==> src/rtl/board_pkg.sv <==
// Board-level key configuration shared by the key input path.
// Holds key count, debounce/autorepeat timing and the repeat FSM encoding.
package board_pkg;

    localparam int KEYS_W               = 4;
    localparam int KEY_DEBOUNCE_MS      = 10;
    localparam int KEY_REPEAT_DELAY_MS  = 400;
    localparam int KEY_REPEAT_PERIOD_MS = 100;

    typedef enum logic {
        RPT_WAIT_DELAY = 1'b0,
        RPT_REPEATING  = 1'b1
    } rpt_state_e;

    function automatic int ms_to_cycles(input int clk_hz, input int ms);
        return (clk_hz / 1000) * ms;
    endfunction

    function automatic int max_int(input int a, input int b);
        return (a > b) ? a : b;
    endfunction

endpackage

==> src/rtl/key_debounce_cell.sv <==
// Single-key synchronizer, debouncer and edge pulse generator.
// Optional autorepeat is enabled by KEYS_AUTOREPEAT_EN.
module key_debounce_cell
    import board_pkg::*;
#(
    parameter int DEB_CYCLES        = 4
`ifdef KEYS_AUTOREPEAT_EN
    ,
    parameter int RPT_DELAY_CYCLES  = 10,
    parameter int RPT_PERIOD_CYCLES = 3
`endif
) (
    input  logic clk_i,
    input  logic rst_i,
    input  logic key_i,
    output logic key_o,
    output logic press_o,
    output logic release_o
);

    localparam int CNT_W = max_int($clog2(DEB_CYCLES + 1), 1);
    localparam logic [CNT_W-1:0] CNT_LAST = CNT_W'(DEB_CYCLES - 1);

    logic [1:0]       sync_q;
    logic [CNT_W-1:0] cnt_q;
    logic             mismatch;
    logic             flip;
    logic             rise;
    logic             fall;

    assign mismatch = sync_q[1] ^ key_o;
    assign flip     = mismatch && (cnt_q == CNT_LAST);
    assign rise     = flip && !key_o;
    assign fall     = flip && key_o;

    // Counter clears on any agreement, so it can never wrap.
    always_ff @(posedge clk_i) begin
        if (rst_i) begin
            sync_q    <= 2'b00;
            cnt_q     <= '0;
            key_o     <= 1'b0;
            release_o <= 1'b0;
        end else begin
            sync_q    <= {sync_q[0], key_i};
            cnt_q     <= (!mismatch || flip) ? '0 : cnt_q + 1'b1;
            key_o     <= flip ? ~key_o : key_o;
            release_o <= fall;
        end
    end

`ifdef KEYS_AUTOREPEAT_EN
    localparam int RPT_MAX = max_int(RPT_DELAY_CYCLES, RPT_PERIOD_CYCLES);
    localparam int RW      = max_int($clog2(RPT_MAX + 1), 1);
    localparam logic [RW-1:0] DELAY_LAST  = RW'(RPT_DELAY_CYCLES - 1);
    localparam logic [RW-1:0] PERIOD_LAST = RW'(RPT_PERIOD_CYCLES - 1);

    rpt_state_e    rpt_state_q;
    logic [RW-1:0] rpt_cnt_q;
    logic [RW-1:0] rpt_last;

    assign rpt_last = (rpt_state_q == RPT_WAIT_DELAY) ? DELAY_LAST
                                                      : PERIOD_LAST;

    // Repeat timer runs only while the accepted level is held high.
    always_ff @(posedge clk_i) begin
        if (rst_i) begin
            rpt_state_q <= RPT_WAIT_DELAY;
            rpt_cnt_q   <= '0;
            press_o     <= 1'b0;
        end else begin
            press_o <= rise;
            if (!key_o || fall) begin
                rpt_state_q <= RPT_WAIT_DELAY;
                rpt_cnt_q   <= '0;
            end else if (rpt_cnt_q == rpt_last) begin
                rpt_state_q <= RPT_REPEATING;
                rpt_cnt_q   <= '0;
                press_o     <= 1'b1;
            end else begin
                rpt_cnt_q <= rpt_cnt_q + 1'b1;
            end
        end
    end
`else
    always_ff @(posedge clk_i) begin
        if (rst_i) begin
            press_o <= 1'b0;
        end else begin
            press_o <= rise;
        end
    end
`endif

endmodule

==> src/rtl/keys_debounce.sv <==
// Per-key debouncer array between board key inversion and game_top.
// Autorepeat on press_o is enabled by defining KEYS_AUTOREPEAT_EN.
module keys_debounce #(
    parameter int KEYS_W           = board_pkg::KEYS_W,
    parameter int CLK_HZ           = 25_200_000,
    parameter int DEBOUNCE_MS      = board_pkg::KEY_DEBOUNCE_MS,
    parameter int REPEAT_DELAY_MS  = board_pkg::KEY_REPEAT_DELAY_MS,
    parameter int REPEAT_PERIOD_MS = board_pkg::KEY_REPEAT_PERIOD_MS
) (
    input  logic              clk_i,
    input  logic              rst_i,
    input  logic [KEYS_W-1:0] keys_i,
    output logic [KEYS_W-1:0] keys_o,
    output logic [KEYS_W-1:0] press_o,
    output logic [KEYS_W-1:0] release_o
);
    import board_pkg::*;

    localparam int DEB_CYCLES = ms_to_cycles(CLK_HZ, DEBOUNCE_MS);
    localparam int RPT_DELAY  = ms_to_cycles(CLK_HZ, REPEAT_DELAY_MS);
    localparam int RPT_PERIOD = ms_to_cycles(CLK_HZ, REPEAT_PERIOD_MS);

    if (DEB_CYCLES < 1 || RPT_DELAY < 1 || RPT_PERIOD < 1) begin : g_bad_cfg
        $error("keys_debounce: timing parameters must give >= 1 cycle");
    end

    for (genvar i = 0; i < KEYS_W; i++) begin : g_key
        key_debounce_cell #(
            .DEB_CYCLES       (DEB_CYCLES)
`ifdef KEYS_AUTOREPEAT_EN
            ,
            .RPT_DELAY_CYCLES (RPT_DELAY),
            .RPT_PERIOD_CYCLES(RPT_PERIOD)
`endif
        ) u_cell (
            .clk_i    (clk_i),
            .rst_i    (rst_i),
            .key_i    (keys_i[i]),
            .key_o    (keys_o[i]),
            .press_o  (press_o[i]),
            .release_o(release_o[i])
        );
    end

endmodule

==> config.mk <==
export PLATFORM = ihp-sg13g2
export DESIGN_NAME = keys_debounce
export DESIGN_NICKNAME = d
export VERILOG_FILES = /design/src/rtl/board_pkg.sv /design/src/rtl/key_debounce_cell.sv /design/src/rtl/keys_debounce.sv
export SDC_FILE = /design/constraint.sdc
export NUM_CORES = 1
export LEC_CHECK = 0
export BUFFER_PORTS_ARGS = -buffer_cell sg13g2_buf_4
export CAP_MARGIN = 15
export CORE_MARGIN = 18
export CORE_UTILIZATION = 54
export DETAILED_ROUTE_END_ITERATION = 6
export PLACE_DENSITY = 0.78
export SETUP_SLACK_MARGIN = 0.05
export SLEW_MARGIN = 0
export SYNTH_ARGS = -nofsm -noshare
export SYNTH_HDL_FRONTEND = slang
export SYNTH_SLANG_ARGS = --single-unit
==> constraint.sdc <==
create_clock -name clk_i -period 1.13 [get_ports clk_i]
set_clock_uncertainty 0.05 [all_clocks]
set_input_delay 0 -clock clk_i [delete_from_list [all_inputs] [get_ports clk_i]]
set_output_delay 0 -clock clk_i [all_outputs]
set_load 0.02 [all_outputs]
== Word-level counts from Yosys, hierarchy flattened ==
Index checks and enable logic that the tools add are counted.
Operators by class
  $add $sub $neg: 4
  eq/ne operators: 4
  reductions and logical operators: 28
  bitwise logic cells: 8
Operators with widths (count)
  adder 18 x 1 -> 18 bit, second input constant: 4
  equality test 18 bit, second input constant: 4
  logical AND 1 bit: 12
  logical NOT 1 bit: 8
  OR reduction 2 bit: 4
  logical OR 1 bit: 4
  inverter 1 bit: 4
  bitwise XOR 1 bit: 4
Storage, ports and cells
  register bits after elaboration: 92
  output and inout bits: 12

== Logic depth before layout (Yosys ltp) ==
  word-level depth: 4
  depth in mapped cells: 7
  mapped depth without buffers: 5

== By module ==
From an unflattened synthesis, not the netlist that was laid out.
Second synthesis, totals
  cell total of the unflattened synthesis: 448
  area total of the unflattened synthesis: 8251.9 um^2
By module, submodules not included
  key_debounce_cell: area each 2063.0 um^2, cells each 112, times used 4

== Worst setup path before layout ==
No wires, ideal clock.
  path kind: reg-to-reg
  from: register g_key[1].u_cell.cnt_q[0]
  to: register g_key[1].u_cell.cnt_q[16]
  period minus slack after synthesis: 1.258 ns
  arrival time: 1.088 ns
  stages on the path, launching flop included: 6
  buffers on the path: 0
  setup slack: -0.128 ns
  path through: dfrbpq_1 nand4_1 nor4_2 nand4_1 xor2_1 nor2_2
On the way
  longest elaborated chain between the ends: 4
  elaborated cells between the ends (all ways): 5
  classes of those cells: add/sub (1); eq/ne (1); reduce/logical (3)
RTL lines
  start, declared: line key_debounce_cell.sv:25  | logic [CNT_W-1:0] cnt_q;
  start signal, assigned: line key_debounce_cell.sv:45  | cnt_q <= (!mismatch || flip) ? '0 : cnt_q + 1'b1;
  parallel branches: the longest is 4 deep, another holds adder 18 x 1 -> 18 bit
Parallel ways; which one is timed is not known.
A chain may end at the register's enable or synchronous reset.

== Worst setup path after layout ==
Ends and elaborated chain as after synthesis.

==> run summary <==
- 0.00555 V — worst-case vdd ir drop
- -0.0691 ns — Setup WS post-layout
- 106% — part of the cycle the worst path needs
- 408 — count of mapped cells out of synthesis
- 3158 — via count of the routed design
- 6 — largest fanout of any net on the critical path
- 7010 microns — Metal2 Routed Length
- 11600 microns — total wire length after detailed routing
- 92 — number of sinks on the clock net
- 13.9% — Switching Share
- 4 — Initial DRT Pass Iterations
- 4.92 — number of vias per cell after detailed routing
- 156 microns — y dimension of the die
- 0.34 ns — later-pin clock latency in the skew report
- register to register — type of the worst setup path
- 7850 microns — DP Wirelength
- 35.2% — Layout Area Growth over Synthesis
- 626 nW/um^2 — power density relative to cell area
- 17 — port buffer count
- 19.0 sq um — Post-Syn Area per Cell
- 1.20 ns — final period demand of the worst path
- input pin to register — worst min path class
- register — Critical Path Start Type
- 18 — count of pins on the block boundary
- sg13g2_dfrbpq_1 (92), sg13g2_nor2_1 (77), sg13g2_xor2_1 (48), sg13g2_nand2_1 (25) — cell types with the highest counts after synthesis
- 0 — overall overflow remaining after global route
- 17 — maximum number of pins on one net before global-route repair
- 0 — remaining number of nets flagged by the antenna check after routing
- 13900 sq um — Core Box Area
- 0 — Max Cap Violations
- 19000 microns — global-route wire length before repair
- 2 — maximum buffer depth of the clock tree
- 91.9% — Max-Slew Margin vs Limit
- done — TritonCTS clock tree
- 24300 sq um — die area
- 190 — Iteration-0 DRC Markers
- 6.78% — global-route usage over all layers
- finished, violations left — result of the run
- 0 — Slew Limit Fails
- true — setup repair after global routing missed its margin
- 570 — total instance count after detailed placement
- 0.137 ns — worst slack on hold paths
- 0 — number of remaining DRC errors
- 0.473 — final weighted congestion of routability-driven global placement
- 0 — final count of hold timing violations
- sg13g2_buf_4 — cell at the root of the clock tree
- 92 — flops & latches, synth
- 58.2% — portion of synthesized cell area occupied by the leading cell type
- 17 — clock buffer count from CTS
- 0.203 ns — transition time at the pin with the least slew margin
- sg13g2_dfrbpq_1 — Most used DFF post-synth
- 31 — Row Count
- 1.9% — part of the power in combinational logic
- 642 — non-filler instance count after layout
- -0.582 ns — Fin Setup TNS
- 0.912 mW — net switching component of the power
- 1 — number of warning messages in the yosys log
- 28.0% — fraction of layout cells with a size suffix above 1
- register — crit path capture type
- 4330 microns — wire length on Metal3
- 250 microns — Metal4 layer wire length in the routed design
- 6.55 mW — Total Power Consumption
- 4 — number of H-tree levels
- 1 — number of max-fanout violations in the final report
- 834 MHz — Max Fclk
- 32 — Setup-failing EPs final
- 0.04 ns — clock slew seen by the registers of the worst setup and hold paths
- 0 — initial antenna violation count
- sg13g2_dfrbpq_1 — top-count cell post-synth
- 156 microns — width of the chip
- 7740 sq um — synthesized area
- 3372 — via count of the first global-routing pass
- max-fanout violations, negative setup slack — violated checks
- 5.64 mW — internal power
- 286 nW — LEAKAGE
- 0 — tapcells inserted
- 637 — Total Nets Final
- 55.5% — starting density of the core
- 58.2% — sequential share of the synthesized area
- sg13g2_dfrbpq_1 — Yosys top cell by area
- sg13g2_dfrbpq_1 (58%), sg13g2_xor2_1 (9.0%), sg13g2_nor2_1 (7.2%), sg13g2_xnor2_1 (4.3%), sg13g2_nand4_1 (3.1%) — top post-synthesis cells by area
- 27 — count of cell types in the netlist
- 18.1 microns — detail-routed net length per standard cell
- -0.07 ns — slack of the worst reg-to-reg path
- 0 — diode count
- 1.36 ns — CP Data Arrival Time
- 67.6% — share of total power in sequential cells
- 1.29 ns — data required time at the worst endpoint
- 30.5% — clock network fraction of total power
cell usage in the layout (no fill, tap or decap), types with 22 or more instances in the layout:
| cell type | Yosys | final |
|---|---|---|
| sg13g2_nand3_1 | 23 | 23 |
| sg13g2_nand4_1 | 22 | 22 |
| sg13g2_xnor2_1 | 23 | 23 |
| sg13g2_tiehi | 1 | 92 |
| sg13g2_buf_8 | 3 | 27 |
| sg13g2_buf_1 | 15 | 90 |
| sg13g2_dfrbpq_1 | 92 | 66 |
| sg13g2_dfrbpq_2 | 0 | 26 |
| sg13g2_xor2_1 | 48 | 48 |
| sg13g2_nor2_2 | 3 | 62 |
registers in the layout (all words and copies together) (netlist names):
name / flops
g_key.u_cell.cnt_q: 72
g_key.u_cell.sync_q: 8
g_key.u_cell.key_o: 4
g_key.u_cell.press_o: 4
g_key.u_cell.release_o: 4
timing repair:
action | 4_1_cts | 5_1_grt
endpoints found under the setup margin | 75 | 84
resized for setup | 48 | 47
endpoints found under the hold margin | 24 | 0
setup buffers | 22 | 15
hold buffers | 5 | 0
pin swaps | 39 | 42
layer usage:
metal	track usage, %	up-vias	share of wire, %
Metal1	-	1777	-
Metal2	18.6	1328	60
Metal4	0.0190	3	2.2
Metal3	9.57	50	37
Metal5	0	-	0.11
metrics by stage:
| stage | util, % | instance area (sq um) | setup slack [ns] |
|---|---|---|---|
| after CTS | 72.6 | 10100 | -0.0339 |
| after global placement | 65.9 | 9200 | -0.00824 |
| after floorplan | - | 8590 | -0.0801 |
| after global routing | 75.0 | 10500 | -0.173 |
| after detailed placement | 65.9 | 9200 | -0.0606 |
| final | 75.0 | 10500 | -0.0691 |
worst max-delay path, cell delays in order (launching register included):
cell and delay (ns):
sg13g2_dfrbpq_2 0.19, sg13g2_nand4_1 0.12, sg13g2_buf_4 0.12, sg13g2_nor4_2 0.12, sg13g2_buf_2 0.14, sg13g2_nand4_1 0.13
sg13g2_xor2_1 0.14, sg13g2_nor2_2 0.07
path summary, 6_finish.rpt:
check / to / start / cells after the start
worst max-delay path: g_key[1].u_cell.cnt_q[16]$_SDFF_PP0_ / g_key[1].u_cell.cnt_q[0]$_SDFF_PP0_ / 7
worst min-delay path: g_key[0].u_cell.key_o$_SDFFE_PP0P_ / rst_i / 3
worst max register to register: g_key[1].u_cell.cnt_q[16]$_SDFF_PP0_ / g_key[1].u_cell.cnt_q[0]$_SDFF_PP0_ / 7
worst min register to register: g_key[2].u_cell.sync_q[1]$_SDFF_PP0_ / g_key[2].u_cell.sync_q[0]$_SDFF_PP0_ / 1
final cells by class:
class                           count  area [sq um]
Sequential cell                    92          4550
Inverter                           10          54.4
Timing Repair Buffer              134          1370
Multi-Input combinational cell    284          3340
Clock inverter                      4          21.8
Tie cell                           92           668
Clock buffer                       26           457
Fill cell                         568          3480
power by group through the flow:
stage,sequential [mW],combinational (mW),clock [mW]
6_report,4.43,0.127,2.00
3_3_place_gp,4.47,0.0925,0
2_1_floorplan,4.47,0.0748,0
3_5_place_dp,4.47,0.0943,0
5_1_grt,4.42,0.143,2.18
4_1_cts,4.42,0.111,2.04
kinds of logic (layout without fill, tap and decap cells):
family	count (synthesis)	in the layout	synth area share (%)
simple gates	208	208	23.9
flops	92	92	58.2
xor+xnor	71	71	13.3
buf+inv	31	174	3.45
mux	4	4	0.937
other cells	1	92	0.0937
compound gates	1	1	0.117
No activity file was read; power rests on OpenSTA's default activity.
